<file path="src/rtl/player_cannon_if.sv">
// Bundle between the player cannon stage and its surroundings: frame pulse, buttons, grid state, pixel query, kill strobe.
// The slave modport is the cannon block; the master side is the game/video logic that drives it.
interface player_cannon_if;
    logic        frame_tick;
    logic        btn_left;
    logic        btn_right;
    logic        btn_fire;
    logic        game_over;
    logic [8:0]  first_invader_x;
    logic [7:0]  first_invader_y;
    logic [54:0] killed_invaders;
    logic [8:0]  query_x;
    logic [7:0]  query_y;
    logic        pixel;
    logic        kill_valid;
    logic [5:0]  kill_index;
    logic [8:0]  cannon_x;
    logic        shot_active;
    logic [8:0]  shot_x;
    logic [7:0]  shot_y;

    modport master (
        output frame_tick, btn_left, btn_right, btn_fire, game_over,
        output first_invader_x, first_invader_y, killed_invaders, query_x, query_y,
        input  pixel, kill_valid, kill_index, cannon_x, shot_active, shot_x, shot_y
    );

    modport slave (
        input  frame_tick, btn_left, btn_right, btn_fire, game_over,
        input  first_invader_x, first_invader_y, killed_invaders, query_x, query_y,
        output pixel, kill_valid, kill_index, cannon_x, shot_active, shot_x, shot_y
    );
endinterface

</file>
<file path="src/rtl/player_cannon.sv">
// Player cannon and single shot: per-frame move, shot/invader hit test, cannon/shot pixel render.
// Latency: kill_valid 3 cycles after frame_tick; no backpressure, frame_tick is a fire-and-forget pulse.
module player_cannon #(
    parameter int CANNON_Y       = 184,
    parameter int CANNON_X_MIN   = 4,
    parameter int CANNON_X_MAX   = 300,
    parameter int CANNON_X_RESET = 153,
    parameter int SHOT_SPEED     = 4,
    parameter int SHOT_TOP       = 4,
    parameter int GRID_COLS      = 11
) (
    input  logic           clk,
    input  logic           rst_n,
    player_cannon_if.slave bus
);

    localparam logic [8:0] X_MIN       = 9'(CANNON_X_MIN);
    localparam logic [8:0] X_MAX       = 9'(CANNON_X_MAX);
    localparam logic [8:0] X_RESET     = 9'(CANNON_X_RESET);
    localparam logic [7:0] CY_TOP      = 8'(CANNON_Y);
    localparam logic [7:0] CY_BOT      = 8'(CANNON_Y + 7);
    localparam logic [7:0] SHOT_START  = 8'(CANNON_Y - 4);
    localparam logic [7:0] SHOT_STEP   = 8'(SHOT_SPEED);
    localparam logic [7:0] SHOT_RETIRE = 8'(SHOT_TOP + SHOT_SPEED);
    localparam logic [8:0] GRID_W      = 9'(GRID_COLS * 16);
    localparam logic [8:0] GRID_H      = 9'd80;
    localparam logic [5:0] COLS        = 6'(GRID_COLS);

    typedef enum logic [1:0] {IDLE, MOVE, CHECK, KILL} state_t;

    state_t      state, state_nxt;
    logic [2:0]  sync1, sync2, cur, prev;
    logic        fire_pp;
    logic [2:0]  held;
    logic        fire_edge;

    logic [8:0]  cannon_q, cannon_nxt;
    logic        shot_act_q, shot_act_nxt;
    logic [8:0]  shot_x_q, shot_x_nxt;
    logic [7:0]  shot_y_q, shot_y_nxt;
    logic [5:0]  kill_idx_q, kill_idx_nxt;

    logic [8:0]  rx, ry;
    logic [3:0]  col;
    logic [2:0]  row;
    logic [3:0]  cell_w;
    logic        cand, hit;
    logic [5:0]  hit_index;

    logic [9:0]  cannon_right;
    logic [8:0]  shot_bottom;
    logic        in_cannon, in_shot;

    // Bit order in button vectors: [0]=left, [1]=right, [2]=fire.
    always_ff @(posedge clk or negedge rst_n) begin
        if (!rst_n) begin
            sync1   <= '0;
            sync2   <= '0;
            cur     <= '0;
            prev    <= '0;
            fire_pp <= 1'b0;
        end else begin
            sync1 <= {bus.btn_fire, bus.btn_right, bus.btn_left};
            sync2 <= sync1;
            if (bus.frame_tick) begin
                cur     <= sync2;
                prev    <= cur;
                fire_pp <= prev[2];
            end
        end
    end

    assign held      = cur & prev;
    assign fire_edge = held[2] & ~(prev[2] & fire_pp);

    // Hit test against the registered shot tip; the grid is 5 rows of 16x16 cells.
    always_comb begin
        rx        = shot_x_q - bus.first_invader_x;
        ry        = {1'b0, shot_y_q} - {1'b0, bus.first_invader_y};
        cand      = shot_act_q && (shot_x_q >= bus.first_invader_x) && (rx < GRID_W) &&
                    (shot_y_q >= bus.first_invader_y) && (ry < GRID_H);
        col       = rx[7:4];
        row       = ry[6:4];
        case (row)
            3'd0:       cell_w = 4'd8;
            3'd1, 3'd2: cell_w = 4'd11;
            default:    cell_w = 4'd12;
        endcase
        hit_index = {2'b00, col} + ({3'b000, row} * COLS);
        hit       = cand && ry[3] && (rx[3:0] < cell_w) && !bus.killed_invaders[hit_index];
    end

    always_comb begin
        state_nxt    = state;
        cannon_nxt   = cannon_q;
        shot_act_nxt = shot_act_q;
        shot_x_nxt   = shot_x_q;
        shot_y_nxt   = shot_y_q;
        kill_idx_nxt = kill_idx_q;
        case (state)
            IDLE: begin
                if (bus.frame_tick && !bus.game_over) state_nxt = MOVE;
            end
            MOVE: begin
                if (held[0] && !held[1]) begin
                    cannon_nxt = (cannon_q > X_MIN) ? cannon_q - 9'd1 : X_MIN;
                end else if (held[1] && !held[0]) begin
                    cannon_nxt = (cannon_q < X_MAX) ? cannon_q + 9'd1 : X_MAX;
                end
                // Spawn uses the pre-move cannon position so the shot leaves the barrel it was fired from.
                if (shot_act_q && (shot_y_q < SHOT_RETIRE)) begin
                    shot_act_nxt = 1'b0;
                end else if (shot_act_q) begin
                    shot_y_nxt = shot_y_q - SHOT_STEP;
                end else if (fire_edge) begin
                    shot_act_nxt = 1'b1;
                    shot_x_nxt   = cannon_q + 9'd6;
                    shot_y_nxt   = SHOT_START;
                end
                state_nxt = CHECK;
            end
            CHECK: begin
                if (hit) begin
                    kill_idx_nxt = hit_index;
                    shot_act_nxt = 1'b0;
                    state_nxt    = KILL;
                end else begin
                    state_nxt = IDLE;
                end
            end
            default: state_nxt = IDLE;
        endcase
    end

    always_ff @(posedge clk or negedge rst_n) begin
        if (!rst_n) begin
            state      <= IDLE;
            cannon_q   <= X_RESET;
            shot_act_q <= 1'b0;
            shot_x_q   <= '0;
            shot_y_q   <= '0;
            kill_idx_q <= '0;
        end else begin
            state      <= state_nxt;
            cannon_q   <= cannon_nxt;
            shot_act_q <= shot_act_nxt;
            shot_x_q   <= shot_x_nxt;
            shot_y_q   <= shot_y_nxt;
            kill_idx_q <= kill_idx_nxt;
        end
    end

    // Shot is drawn 1 pixel wide and 4 tall from its tip downwards.
    always_comb begin
        cannon_right = {1'b0, cannon_q} + 10'd12;
        shot_bottom  = {1'b0, shot_y_q} + 9'd3;
        in_cannon    = (bus.query_y >= CY_TOP) && (bus.query_y <= CY_BOT) &&
                       (bus.query_x >= cannon_q) && ({1'b0, bus.query_x} <= cannon_right);
        in_shot      = shot_act_q && (bus.query_x == shot_x_q) &&
                       (bus.query_y >= shot_y_q) && ({1'b0, bus.query_y} <= shot_bottom);
    end

    // Strobe is gated by game_over so a kill raced by end-of-game is dropped.
    assign bus.kill_valid  = (state == KILL) && !bus.game_over;
    assign bus.kill_index  = kill_idx_q;
    assign bus.pixel       = in_cannon | in_shot;
    assign bus.cannon_x    = cannon_q;
    assign bus.shot_active = shot_act_q;
    assign bus.shot_x      = shot_x_q;
    assign bus.shot_y      = shot_y_q;

endmodule

</file>
<file path="src/flat_wrapper.sv">
// flat-port wrapper written by rule: the top's interface ports become plain ports
module player_cannon_flat 
#(
    parameter int CANNON_Y       = 184,
    parameter int CANNON_X_MIN   = 4,
    parameter int CANNON_X_MAX   = 300,
    parameter int CANNON_X_RESET = 153,
    parameter int SHOT_SPEED     = 4,
    parameter int SHOT_TOP       = 4,
    parameter int GRID_COLS      = 11
)
  (clk, rst_n, bus_frame_tick, bus_btn_left, bus_btn_right, bus_btn_fire, bus_game_over, bus_first_invader_x, bus_first_invader_y, bus_killed_invaders, bus_query_x, bus_query_y, bus_pixel, bus_kill_valid, bus_kill_index, bus_cannon_x, bus_shot_active, bus_shot_x, bus_shot_y);
  player_cannon_if bus_i ();
  input  logic clk;
  input  logic rst_n;
  input wire logic [$bits(bus_i.frame_tick)-1:0] bus_frame_tick;
  input wire logic [$bits(bus_i.btn_left)-1:0] bus_btn_left;
  input wire logic [$bits(bus_i.btn_right)-1:0] bus_btn_right;
  input wire logic [$bits(bus_i.btn_fire)-1:0] bus_btn_fire;
  input wire logic [$bits(bus_i.game_over)-1:0] bus_game_over;
  input wire logic [$bits(bus_i.first_invader_x)-1:0] bus_first_invader_x;
  input wire logic [$bits(bus_i.first_invader_y)-1:0] bus_first_invader_y;
  input wire logic [$bits(bus_i.killed_invaders)-1:0] bus_killed_invaders;
  input wire logic [$bits(bus_i.query_x)-1:0] bus_query_x;
  input wire logic [$bits(bus_i.query_y)-1:0] bus_query_y;
  output wire logic [$bits(bus_i.pixel)-1:0] bus_pixel;
  output wire logic [$bits(bus_i.kill_valid)-1:0] bus_kill_valid;
  output wire logic [$bits(bus_i.kill_index)-1:0] bus_kill_index;
  output wire logic [$bits(bus_i.cannon_x)-1:0] bus_cannon_x;
  output wire logic [$bits(bus_i.shot_active)-1:0] bus_shot_active;
  output wire logic [$bits(bus_i.shot_x)-1:0] bus_shot_x;
  output wire logic [$bits(bus_i.shot_y)-1:0] bus_shot_y;
  assign bus_i.frame_tick = bus_frame_tick;
  assign bus_i.btn_left = bus_btn_left;
  assign bus_i.btn_right = bus_btn_right;
  assign bus_i.btn_fire = bus_btn_fire;
  assign bus_i.game_over = bus_game_over;
  assign bus_i.first_invader_x = bus_first_invader_x;
  assign bus_i.first_invader_y = bus_first_invader_y;
  assign bus_i.killed_invaders = bus_killed_invaders;
  assign bus_i.query_x = bus_query_x;
  assign bus_i.query_y = bus_query_y;
  assign bus_pixel = bus_i.pixel;
  assign bus_kill_valid = bus_i.kill_valid;
  assign bus_kill_index = bus_i.kill_index;
  assign bus_cannon_x = bus_i.cannon_x;
  assign bus_shot_active = bus_i.shot_active;
  assign bus_shot_x = bus_i.shot_x;
  assign bus_shot_y = bus_i.shot_y;
  player_cannon #(.CANNON_Y(CANNON_Y), .CANNON_X_MIN(CANNON_X_MIN), .CANNON_X_MAX(CANNON_X_MAX), .CANNON_X_RESET(CANNON_X_RESET), .SHOT_SPEED(SHOT_SPEED), .SHOT_TOP(SHOT_TOP), .GRID_COLS(GRID_COLS)) u_core (.clk(clk), .rst_n(rst_n), .bus(bus_i));
endmodule
</file>
<file path="config.mk">
export PLATFORM = ihp-sg13g2
export DESIGN_NAME = player_cannon_flat
export DESIGN_NICKNAME = d
export VERILOG_FILES = /design/src/rtl/player_cannon_if.sv /design/src/rtl/player_cannon.sv /design/src/flat_wrapper.sv
export SDC_FILE = /design/constraint.sdc
export NUM_CORES = 1
export LEC_CHECK = 0
export ABC_AREA = 0
export BUFFER_PORTS_ARGS = -buffer_cell sg13g2_buf_1
export CORE_MARGIN = 25
export CORE_UTILIZATION = 60
export CTS_CLUSTER_SIZE = 4
export DETAILED_ROUTE_END_ITERATION = 7
export PLACE_DENSITY_LB_ADDON = 0.25
export SLEW_MARGIN = 20
export SYNTH_ARGS = -nofsm -noshare
export SYNTH_HDL_FRONTEND = slang
export SYNTH_SLANG_ARGS = --single-unit
</file>
<file path="constraint.sdc">
create_clock -name clk -period 7 [get_ports clk]
set_input_delay 0.35 -clock clk [delete_from_list [all_inputs] [get_ports clk]]
set_output_delay 0.35 -clock clk [all_outputs]
set_load 0.05 [all_outputs]
</file>
* Word level (Yosys, flattened, before mapping)
Cells that the tools add are included.
** Cells by class
- Add/subtract/negate cells :: 9
- Multipliers :: 1
- Order comparisons :: 15
- Equal/unequal tests :: 8
- Multiplexer cells :: 17
- Bitwise gates (word level) :: 7
- Reduce and logical (&&, ||, !) cells :: 33
** Operators with widths (number)
- $mux W9 :: 4
- $ge A9 B9 Y1 :: 2
- $logic_and A1 B1 Y1 :: 18
- $ge A8 B8 Y1 :: 2
- $mux W8 :: 2
- $add A9 B4 Y10 const B :: 1
- $le A9 B10 Y1 :: 1
- $add A8 B2 Y9 const B :: 1
- $add A9 B1 Y9 const B :: 1
- $add A9 B3 Y9 const B :: 1
- $eq A9 B9 Y1 :: 1
- $gt A9 B3 Y1 const B :: 1
- $le A8 B9 Y1 :: 1
- $lt A9 B7 Y1 const B :: 1
- $lt A9 B8 Y1 const B :: 1
- $lt A9 B9 Y1 const B :: 1
- $sub A8 B8 Y9 :: 1
- $sub A9 B1 Y9 const B :: 1
- $sub A9 B9 Y9 :: 1
- $ge A8 B8 Y1 const B :: 1
- $le A8 B8 Y1 const B :: 1
- $lt A8 B4 Y1 const B :: 1
- $sub A8 B3 Y8 const B :: 1
- $lt A6 B7 Y1 const B :: 1
- other kinds (26) :: 43
** Storage, ports and cells
- Register bits after elaboration :: 48
- Bits of input ports :: 96
- Output and inout port bits :: 35
- Logic and storage cells :: 101

* Logic depth before layout (Yosys ltp)
Gate-level depths: netlist of the first run.
- Depth after elaboration :: 10
- Depth in mapped cells :: 18
- Gate-level depth less buffers :: 13

* Worst setup path before layout of the first run
No wires, ideal clock.
- Path kind :: flip-flop to flip-flop
- From :: register u_core.shot_y_q[3] (netlist: u_core.bus.shot_y[3])
- To :: register u_core.kill_idx_q[0] (netlist: u_core.bus.kill_index[0])
- Library setup time :: 0.123 ns
- Arrival time :: 2.433 ns
- Required time :: 6.877 ns
- Slack :: 4.444 ns
- Stages on the path, launching flop included :: 18
- Cell sequence :: dfrbpq_1 > buf_8 > inv_1 > a221oi_1 > buf_4 > nor3_2 > o21ai_1 > nand2_2 > xor2_1 > xor2_1 > buf_8 > mux4_1 > inv_1 > mux4_1 > a22oi_1 > o21ai_1 > buf_8 > mux2_1
** On the way
- Longest elaborated chain between the ends :: 8
** Ends and longest elaborated chain
- start, declared :: RTL line player_cannon.sv:40 : logic [7:0] shot_y_q, shot_y_nxt;
- start signal, assigned :: RTL line player_cannon.sv:148 : shot_y_q <= shot_y_nxt;
- $sub A8 B8 Y9 :: RTL line player_cannon.sv:79 : ry = {1'b0, shot_y_q} - {1'b0, bus.first_invader_y};
- $mul A3 B4 Y6, or another cell as far along :: RTL line player_cannon.sv:89 : hit_index = {2'b00, col} + ({3'b000, row} * COLS);
- $add A4 B6 Y6 or $reduce_or A2 Y1 (tied branches) :: RTL line player_cannon.sv:89, player_cannon.sv:84
- $bmux W1 S6 or $pmux W3 S2 (tied branches) :: RTL line player_cannon.sv:90, player_cannon.sv:84
- $mux W1 (implied by the code) or $lt A4 B4 Y1 (tied branches) :: RTL line player_cannon.sv:90 : hit = cand && ry[3] && (rx[3:0] < cell_w) && !bus.killed_invaders[hit_index];
- $logic_not A1 Y1 or $logic_and A1 B1 Y1 (tied branches) :: RTL line player_cannon.sv:90
- $logic_and A1 B1 Y1 :: RTL line player_cannon.sv:90
- $reduce_and A2 Y1 (no line)
- end signal, assigned :: RTL line player_cannon.sv:149 : kill_idx_q <= kill_idx_nxt;
- end, declared :: RTL line player_cannon.sv:41 : logic [5:0] kill_idx_q, kill_idx_nxt;
Several ways; a longest one is shown, not always the timed one. The select of a mux whose other input is x is not followed.
A chain may end at the register's enable or synchronous reset.

* Worst setup path in the final report of the first run
- From :: input bus_first_invader_y[1]
- To :: register u_core.kill_idx_q[0] (netlist: u_core.bus.kill_index[0])
** On the way
- Longest elaborated chain between the ends :: 8
** Ends and longest elaborated chain
- start, declared :: RTL line flat_wrapper.sv:22 : input wire logic [$bits(bus_i.first_invader_y)-1:0] bus_first_invader_y;
- $sub A8 B8 Y9 :: RTL line player_cannon.sv:79
- $mul A3 B4 Y6, or another cell as far along :: RTL line player_cannon.sv:89
- $add A4 B6 Y6 or $reduce_or A2 Y1 (tied branches) :: RTL line player_cannon.sv:89, player_cannon.sv:84
- $bmux W1 S6 or $pmux W3 S2 (tied branches) :: RTL line player_cannon.sv:90, player_cannon.sv:84
- $mux W1 (implied by the code) or $lt A4 B4 Y1 (tied branches) :: RTL line player_cannon.sv:90
- $logic_not A1 Y1 or $logic_and A1 B1 Y1 (tied branches) :: RTL line player_cannon.sv:90
- $logic_and A1 B1 Y1 :: RTL line player_cannon.sv:90
- $reduce_and A2 Y1 (no line)
Several ways; a longest one is shown, not always the timed one. The select of a mux whose other input is x is not followed.

==> results.yml, run 1 <==
grt:
  grt_overflow: 0
  grt_pass1_wl_um: 31600
  grt_max_degree: 9
  antenna_found_initial: 0
  grt_usage_pct: 9.28
  grt_pass1_vias: 4820
floorplan:
  die_area_mm2: 0.0294
  tap_cells: 0
  num_io_pins: 131
  die_y_um: 171
  die_w_um: 171
  core_mm2: 0.0141
  rows: 31
  start_util_pct: 62.6
routing:
  wl_metal2_um: 11900
  drcViolationCount: 0
  postRouteAntennaNets: 0
  metal4_length_um: 1080
  drt_iter0_drc: 367
  top_layer: "Metal5"
  firstDrtPassIters: 5
  num_vias: 5172
  wl_um: 20800
  vias_per_cell: 6.62
  dr_wl_metal3_um: 7850
  avgRoutedWirePerCell_um: 26.7
worst_setup_path:
  r2r_end: "u_core.bus.kill_index[0]"
  crit_path_end: "u_core.bus.kill_index[0]"
  r2r-start: "u_core.bus.shot_y[3]"
  reg2regPathDepth: 12
  ff2ff_setup_slack_ps: 3310
  path_class: "input port to flop"
  cp-start-kind: "input port"
  crit_fanout: 8
  crit_path_start: "bus_first_invader_y[1]"
  critPathRequiredTime_ps: 7100
  cp_data_arrival_time_ps: 3820
  end_kind: "flop"
timing:
  slew_violations: 0
  tightest_slew_ps: 625
  setup_viol: 0
  slew_headroom_pct: 75.1
  final-hold-violation-count: 0
  finClkSkew_ps: 7.78
  fmax_ghz: 0.269
  finalCriticalPeriod_ps: 3720
  setup_tns_ps: 0
  period_share_pct: 53.1
  rsz0062_at_grt: "no"
  drv_fanout: 0
  holdWs_ps: 202
power_and_ir_drop:
  ir_drop_uv: 3110
  finalPower_mw: 1.86
  p_leak_nw: 315
  power_density_mw_per_mm2: 195
final_layout:
  drive_above_1_share_pct: 3.07
  syn2layout_area_growth_pct: 8.30
  num-fill-cells: 784
  fin_nets: 877
  multi_input_comb_area_mm2: 0.00578
  seqCellArea_mm2: 0.00225
  diodes: 0
clock_tree:
  clockBufferDepth: 2
  cts_root_buf: "buf_4"
  cts_buffers: 9
  cts_hold_buf: 0
  clock-sinks: 46
  clkLatencyLatePin_ps: 230
  path_clk_slew_ps: 50
  ctsHtreeMaxLevel: 3
  cts_setup_buffers: 0
  cts_tree: "done"
  cts_resized: 0
logic_synthesis:
  ys_seq_area_share_pct: 25.5
  yosysTopAreaCell: "dfrbpq_1"
  ys_types: 42
  synth-seq-cells: 46
  synth_area_leaders: "dfrbpq_1 26%, o21ai_1 7.7%, mux4_1 6.9%"
  netlist_area_mm2: 0.00883
  yosysWarningCount: 1
  netlist.area_leader.share_pct: 25.5
  synth.most_common_cell: "o21ai_1"
  syn-mean-instance-area_um2: 13.2
  synthFlopType: "dfrbpq_1"
  netlist_instances: 667
  synth_common_cells: "75 x o21ai_1, 53 x nand2_1, 52 x nor2_1"
min_path:
  hold_path_class: "flop to flop"
run:
  drv_cap: 0
placed_design:
  dp_hpwl_um: 17600
  port_buffers: 126
  routabilityCongestion: 0.520
run_status:
  status: "finished clean"
critical path, cell delays in order:
cell	delay [ps]
buf_1	90
or2_1	160
a221oi_1	430
nor3_2	140
o21ai_1	320
a22oi_1	160
o21ai_1	350
xnor2_1	580
mux4_1	290
mux2_1	110
a22oi_1	90
o21ai_1	480
mux2_1	270
kinds of logic after synthesis:
| group | share of synthesized area [%] |
|---|---|
| AO/OA/AOI/OAI | 19.2 |
| XOR/XNOR | 7.07 |
| buffers and inverters | 9.02 |
| flip-flops | 25.5 |
| multiplexers | 10.6 |
| other | 0.0822 |
| AND/OR/NAND/NOR | 28.6 |
placed cells by master (no fill, tap or decap), types with 7 or more instances in the layout:
cell        n
mux4_1     16
nand2b_1   29
a22oi_1    19
or2_1      12
nand4_1    10
nor2_1     52
a221oi_1   20
mux2_1     17
nor4_1      7
and2_1     13
a21oi_1    37
buf_1     155
nand2_1    53
inv_1      49
nand3_1    23
o21ai_1    75
nor3_1     22
nor2b_1    24
buf_4       9
dfrbpq_1   46
a21o_1     13
xnor2_1    36
xor2_1      7
registers in the layout (all words and copies together) (netlist names):
| name | cells |
|---|---|
| u_core.sync1 | 3 |
| u_core.sync2 | 3 |
| u_core.bus.shot_y | 6 |
| u_core.state | 2 |
| u_core.bus.shot_x | 9 |
| u_core.bus.cannon_x | 9 |
| u_core.cur | 3 |
| u_core.bus.shot_active | 1 |
| u_core.fire_pp | 1 |
| u_core.prev | 3 |
| u_core.bus.kill_index | 6 |
through the flow:
step	setup slack, ps	area [um2]	util (%)	std cells
finish	3280	9570	67.8	781
global route	2940	9570	67.8	781
CTS	3270	9570	67.8	781
detailed placement	3030	9430	66.8	770
global placement	3200	9430	66.8	770
floorplan	4440	8840	-	668
cell type report:
class | instances | area share [%]
Clock inverter | 2 | 0.114
Sequential cell | 46 | 23.6
Multi-Input combinational cell | 520 | 60.4
Timing Repair Buffer | 155 | 11.8
Clock buffer | 9 | 1.37
Inverter | 47 | 2.67
Tie cell | 2 | 0.152
worst min-delay path by stage:
stage / slack, ps / cells after the start / to / from
after floorplan: 180 / 0 / u_core.sync2[0] / u_core.sync1[0]
after global placement: 190 / 0 / u_core.sync2[2] / u_core.sync1[2]
after detailed placement: 190 / 0 / u_core.sync2[2] / u_core.sync1[2]
after CTS: 190 / 1 / u_core.sync1[2] / bus_btn_fire
after global routing: 160 / 1 / u_core.sync1[0] / bus_btn_left
final: 200 / 0 / u_core.sync2[2] / u_core.sync1[2]
metal layers:
layer	up-vias	track usage [%]
Metal4	4	0.0776
Metal2	2313	26.1
Metal5	-	0
Metal1	2609	-
Metal3	246	12.6
where the power goes:
part | switching, mW | internal (mW)
combinational | 0.669 | 0.611
sequential | 0.0500 | 0.427
clock | 0.0572 | 0.0482
total | 0.776 | 1.09
Note: power is estimated with default switching activity, not from simulation.
==> inputs of run 2 (changes only) <==
--- a/config.mk
+++ b/config.mk
@@ -5,10 +5,10 @@
 export SDC_FILE = /design/constraint.sdc
 export NUM_CORES = 1
 export LEC_CHECK = 0
-export ABC_AREA = 0
+export ABC_AREA = 1
 export BUFFER_PORTS_ARGS = -buffer_cell sg13g2_buf_1
 export CORE_MARGIN = 25
-export CORE_UTILIZATION = 60
+export CORE_UTILIZATION = 50
 export CTS_CLUSTER_SIZE = 4
 export DETAILED_ROUTE_END_ITERATION = 7
 export PLACE_DENSITY_LB_ADDON = 0.25
==> constraint.sdc (replaced) <==
create_clock -name clk -period 3.1 [get_ports clk]
set_input_delay 0.155 -clock clk [delete_from_list [all_inputs] [get_ports clk]]
set_output_delay 0.155 -clock clk [all_outputs]
set_load 0.05 [all_outputs]
==> run 2 against run 1 <==
Effect of this change:
- utilization down 8.7 points
- worst hold slack worse by 42 ps
- routed wire length shrank 6.9%
- clock-buffer cell count is the same
- synthesized cell count is 3.4% higher
- largest cell class unchanged
- area after synthesis down 11%
- critical endpoint is now u_core.state[0]
- register-to-register slack worse by 3000 ps
- flip-flop and latch count unchanged
- critical path type is now flop to flop
- critical path depth up 14
==> results.yml, run 2 <==
run_status:
  status: "finished clean"
routing:
  vias_per_cell: 5.70
  firstDrtPassIters: 4
  drt_iter0_drc: 287
  metal4_length_um: 434
  wl_metal2_um: 9820
  num_vias: 4762
  drcViolationCount: 0
  avgRoutedWirePerCell_um: 23.2
  postRouteAntennaNets: 0
  top_layer: "Metal4"
  wl_um: 19400
  dr_wl_metal3_um: 9140
grt:
  antenna_found_initial: 0
  grt_pass1_wl_um: 29700
  grt_overflow: 0
  grt_max_degree: 9
  grt_pass1_vias: 4726
  grt_usage_pct: 8.34
logic_synthesis:
  netlist_area_mm2: 0.00784
  synth_common_cells: "133 x nand2_1, 95 x inv_1, 73 x o21ai_1"
  ys_seq_area_share_pct: 28.7
  netlist_instances: 690
  synth_comb_area_leader: "simple AND/OR/NAND/NOR gates"
  ys_types: 34
  synth-seq-cells: 46
  synth_xor_area_share_pct: 5.37
  yosysTopAreaCell: "dfrbpq_1"
  synthSimpleGateAreaFrac_pct: 37.5
  synthFlopType: "dfrbpq_1"
  muxShareOfSynthArea_pct: 1.16
  yosysWarningCount: 1
  synth_compound_area_share_pct: 16.0
  synth.most_common_cell: "nand2_1"
  syn-mean-instance-area_um2: 11.4
  synth_area_leaders: "dfrbpq_1 29%, nand2_1 12%, o21ai_1 8.4%"
  netlist.area_leader.share_pct: 28.7
timing:
  finalCriticalPeriod_ps: 2750
  period_share_pct: 88.7
  slew_violations: 0
  setup_viol: 0
  drv_fanout: 0
  slew_headroom_pct: 85.7
  final-hold-violation-count: 0
  rsz0062_at_grt: "no"
  fmax_ghz: 0.364
  finClkSkew_ps: 8.48
  setup_tns_ps: 0
  tightest_slew_ps: 359
run:
  drv_cap: 0
worst_setup_path:
  crit_fanout: 8
  crit_buf_inv: 6
  slowest_stage: "dfrbpq_1"
  cpPeakStageDelay_ps: 260
  reg2regPathDepth: 27
  cp_data_arrival_time_ps: 2860
  critPathRequiredTime_ps: 3210
  cpMostUsedCell: "nand2_2"
  end_kind: "flop"
  cp-start-kind: "flop"
  worst-path-stages: 27
  crit_family: "simple AND/OR/NAND/NOR gates"
  path_class: "flop to flop"
min_path:
  hold_path_depth: 2
  hold_path_class: "input port to flop"
placed_design:
  dp_hpwl_um: 16600
  port_buffers: 126
  routabilityCongestion: 0.559
clock_tree:
  clock-sinks: 46
  cts_tree: "done"
  path_clk_slew_ps: 40
  clkLatencyLatePin_ps: 240
  cts_resized: 0
  cts_buffers: 9
  ctsHtreeMaxLevel: 3
  cts_root_buf: "buf_4"
  clockBufferDepth: 2
floorplan:
  rows: 32
  start_util_pct: 52.1
  die_w_um: 175
  num_io_pins: 131
  die_y_um: 175
  core_mm2: 0.0150
  die_area_mm2: 0.0307
  tap_cells: 0
final_layout:
  fin_nets: 932
  drive_above_1_share_pct: 6.70
  layout_common_cells: "154 x buf_1, 133 x nand2_1, 97 x inv_1"
  syn2layout_area_growth_pct: 13.4
  final_common_cell: "buf_1"
  diodes: 0
==> run 2: changes by cell type after synthesis, moves of 21 or more <==
| cell | previous run | this run |
|---|---|---|
| inv_1 | 47 | 95 |
| nand3_1 | 23 | 54 |
| nand2_1 | 53 | 133 |
| nand2_2 | 2 | 32 |
| buf_1 | 33 | 12 |
==> run 2: cell type report <==
cell class,count,area (um2)
tie,2,14.5
sequential,46,2250
multi-input combinational,516,4710
clock buffer,9,131
clock inverter,2,10.9
inverter,103,597
timing repair buffer,158,1180
fill,913,6150
==> run 2: layer usage <==
metal | vias to the layer above | GRT usage [%]
Metal5 | - | 0
Metal4 | 0 | 0
Metal3 | 91 | 14.0
Metal2 | 2132 | 20.0
Metal1 | 2539 | -
==> run 2: timing repair <==
item | 4_1_cts | 5_1_grt
hold buffers | 3 | 0
setup buffers | 0 | 4
endpoints found under the setup margin | 0 | 2
hold endpoints to repair | 3 | 0
==> run 2: worst reg2reg max path, stage by stage, from the launching register on <==
cell	delay (ps)
dfrbpq_1	260
nand2b_1	110
nand3_1	80
nand3_1	140
nand2_1	60
nand2_1	70
nand2_2	60
nand2_1	90
nand2_2	90
inv_4	40
nand2_2	70
nand2_2	80
inv_2	40
nand2_2	110
nand2_1	90
buf_1	150
buf_1	170
nand2b_1	80
o21ai_1	50
nor2_1	60
nand2b_1	80
nand3_1	40
nand2_1	70
nand2_2	40
nand3_1	170
buf_1	150
buf_1	100
a21oi_2	60
==> run 2: logic make-up (layout without fill, tap and decap cells) <==
kind of cell,after synthesis,in the layout
other cells,1,2
buf+inv,127,272
mux,5,5
xor+xnor,29,29
compound gates,131,131
flops,46,46
simple gates,351,351
==> run 2: worst paths after layout <==
check | slack (ps) | endpoint | start
max | 350 | u_core.state[0] | u_core.bus.shot_y[2]
max reg2reg | 350 | u_core.state[0] | u_core.bus.shot_y[2]
min | 160 | u_core.cur[0] | bus_frame_tick
min in group asynchronous | 300 | u_core.bus.cannon_x[7] | rst_n
max in group asynchronous | 2250 | u_core.bus.shot_active | rst_n
min reg2reg | 200 | u_core.sync2[1] | u_core.sync1[1]
==> run 2: metrics by stage <==
step | setup slack [ps] | util [%] | instance area [um2] | std cells | hold slack (ps)
floorplan | 774 | - | 7850 | 691 | 184
global placement | 386 | 57.6 | 8670 | 818 | 185
detailed placement | 334 | 57.6 | 8670 | 818 | 184
CTS | 293 | 58.9 | 8860 | 832 | 145
global route | 53.8 | 59.1 | 8890 | 836 | 148
finish | 351 | 59.1 | 8890 | 836 | 160
Power of run 2 is left out: the tool's default activity adds up to more than one toggle a clock period on the data nets, which glitch-free logic cannot reach.
==> inputs of run 3 (changes only) <==
--- a/config.mk
+++ b/config.mk
@@ -5,10 +5,10 @@
 export SDC_FILE = /design/constraint.sdc
 export NUM_CORES = 1
 export LEC_CHECK = 0
-export ABC_AREA = 1
+export ABC_AREA = 0
 export BUFFER_PORTS_ARGS = -buffer_cell sg13g2_buf_1
 export CORE_MARGIN = 25
-export CORE_UTILIZATION = 50
+export CORE_UTILIZATION = 51
 export CTS_CLUSTER_SIZE = 4
 export DETAILED_ROUTE_END_ITERATION = 7
 export PLACE_DENSITY_LB_ADDON = 0.25
==> run 3 against run 2 <==
Effect of this change:
- clock-buffer cell count stayed put
- first-iteration DRC count is 70% higher
- worst hold slack hardly changed
- global-route usage is 0.30 points higher
- non-clock buffer count is 20 higher
- critical path depth is 10 lower
- worst setup slack worse by 120 ps
- flip-flop and latch count stayed put
- die area is 7.4% higher
- utilization is 0.78 points lower
- routed wire length is 11% higher
- cell count is 3.8% lower
==> results.yml, run 3 (same netlist as run 1, synthesis figures left out) <==
timing:
  fmax_ghz: 0.349
  finalCriticalPeriod_ps: 2860
  setup_tns_ps: 0
  period_share_pct: 92.4
  final-hold-violation-count: 0
  finClkSkew_ps: 9.88
  slew_headroom_pct: 83.1
  drv_fanout: 0
  rsz0062_at_grt: "yes"
  slew_violations: 0
  tightest_slew_ps: 424
  setup_viol: 0
grt:
  grt_pass1_vias: 4963
  grt_overflow: 0
  grt_usage_pct: 8.63
  grt_max_degree: 9
  antenna_found_initial: 0
  grt_pass1_wl_um: 33400
floorplan:
  core_mm2: 0.0168
  die_w_um: 182
  start_util_pct: 52.5
  die_y_um: 182
  die_area_mm2: 0.0330
  num_io_pins: 131
  tap_cells: 0
  rows: 34
power_and_ir_drop:
  p_leak_nw: 475
  ir_drop_uv: 8760
  power_density_mw_per_mm2: 445
clock_tree:
  path_clk_slew_ps: 50
  cts_tree: "done"
  clkLatencyLatePin_ps: 240
  cts_root_buf: "buf_4"
  clockBufferDepth: 2
  ctsHtreeMaxLevel: 3
  cts_buffers: 9
  clock-sinks: 46
worst_setup_path:
  path_class: "flop to flop"
  crit_fanout: 8
  end_kind: "flop"
  slowest_stage: "dfrbpq_1"
  cpPeakStageDelay_ps: 270
  cp-start-kind: "flop"
  cp_cell_sequence: "buf_1 > nor2b_1 > o21ai_1 > a22oi_1 > or3_1 > and4_1 > o21ai_1 > buf_1 > a221oi_1 > xnor2_1 > buf_2 > mux4_1 > a22oi_1 > o21ai_1 > buf_8 > buf_8 > o21ai_1"
  critPathRequiredTime_ps: 3200
  crit_family: "compound AO/OA/AOI/OAI gates"
  cp_data_arrival_time_ps: 2960
  crit_buf_inv: 5
  cpMostUsedCell: "o21ai_1"
placed_design:
  routabilityCongestion: 0.517
  post_dp_cell_area_mm2: 0.00952
  dp_hpwl_um: 17900
  port_buffers: 126
final_layout:
  diodes: 0
  num-fill-cells: 987
  drive_above_1_share_pct: 3.86
  final_common_cell: "buf_1"
  layout_common_cells: "168 x buf_1, 75 x o21ai_1, 53 x nand2_1"
  fin_nets: 900
  postLayoutCellArea_mm2: 0.00982
  syn2layout_area_growth_pct: 11.2
routing:
  wl_um: 21500
  metal4_length_um: 815
  dr_wl_metal3_um: 8490
  drt_iter0_drc: 487
  avgRoutedWirePerCell_um: 26.7
  wl_metal2_um: 12200
  num_vias: 5187
  drcViolationCount: 0
  postRouteAntennaNets: 0
  vias_per_cell: 6.45
  firstDrtPassIters: 5
run_status:
  status: "finished clean"
run:
  drv_cap: 0
min_path:
  hold_path_class: "input port to flop"
run 3: changes by cell type in the layout (fill, tap and decap cells not counted), sizes merged, moves of 17 or more:
cell / delta
nor2b: +18
buf: +20
nand2: -110
inv: -56
a221oi: +17
nand3: -31
run 3: final cells by class:
| type | count | area, um2 | area share (%) |
|---|---|---|---|
| clock buffers | 9 | 131 | 1.33 |
| multi-input cells | 520 | 5780 | 58.8 |
| flip-flops and latches | 46 | 2250 | 22.9 |
| clock inverters | 2 | 10.9 | 0.111 |
| inverters | 47 | 256 | 2.60 |
| repair buffers | 178 | 1380 | 14.1 |
| tie cells | 2 | 14.5 | 0.148 |
run 3: worst min-delay path: stages:
cell and delay [ps]:
buf_1 60, nor4_1 40, or2_1 100
run 3: worst paths after layout:
kind / startpoint / end / slack (ps) / cells after the start
setup / recovery: u_core.bus.shot_y[2] / u_core.bus.shot_active / 240 / 17
hold / removal: bus_game_over / u_core.state[0] / 160 / 3
setup reg to reg: u_core.bus.shot_y[2] / u_core.bus.shot_active / 240 / 17
hold reg to reg: u_core.sync1[2] / u_core.sync2[2] / 190 / 0
max in group asynchronous: rst_n / u_core.bus.shot_active / 2120 / 4
min in group asynchronous: rst_n / u_core.cur[0] / 240 / 1
run 3: layer usage:
| layer | share of wire, % | up-vias | global-route usage (%) |
|---|---|---|---|
| Metal5 | 0.0093 | - | 0 |
| Metal4 | 3.8 | 2 | 0.229 |
| Metal3 | 39 | 165 | 11.9 |
| Metal2 | 57 | 2358 | 23.8 |
| Metal1 | - | 2662 | - |
run 3: power by group:
group / internal, mW / total [mW] / switching [mW]
Clock: 0.109 / 0.248 / 0.138
Sequential: 0.963 / 1.09 / 0.129
Combinational: 1.50 / 3.03 / 1.54
run 3: timing repair:
item / CTS / global route
setup buffers: 3 / 7
resized for setup: 0 / 1
endpoints found under the setup margin: 5 / 8
gates cloned: 0 / 0
endpoints found under the hold margin: 2 / 1
pin swaps: 1 / 5
hold buffers: 2 / 1
run 3: metrics by stage:
step                      worst slack [ps]  instances  hold slack (ps)  power, mW  util [%]
after floorplan                        544        668              184       3.55         -
after global placement                58.2        780              186       3.93      56.5
after detailed placement             -64.9        780              187       4.00      56.5
after CTS                              160        796            0.203       4.26      57.9
after global routing                 -12.1        804              150       4.66      58.3
final                                  236        804              160       4.37      58.3
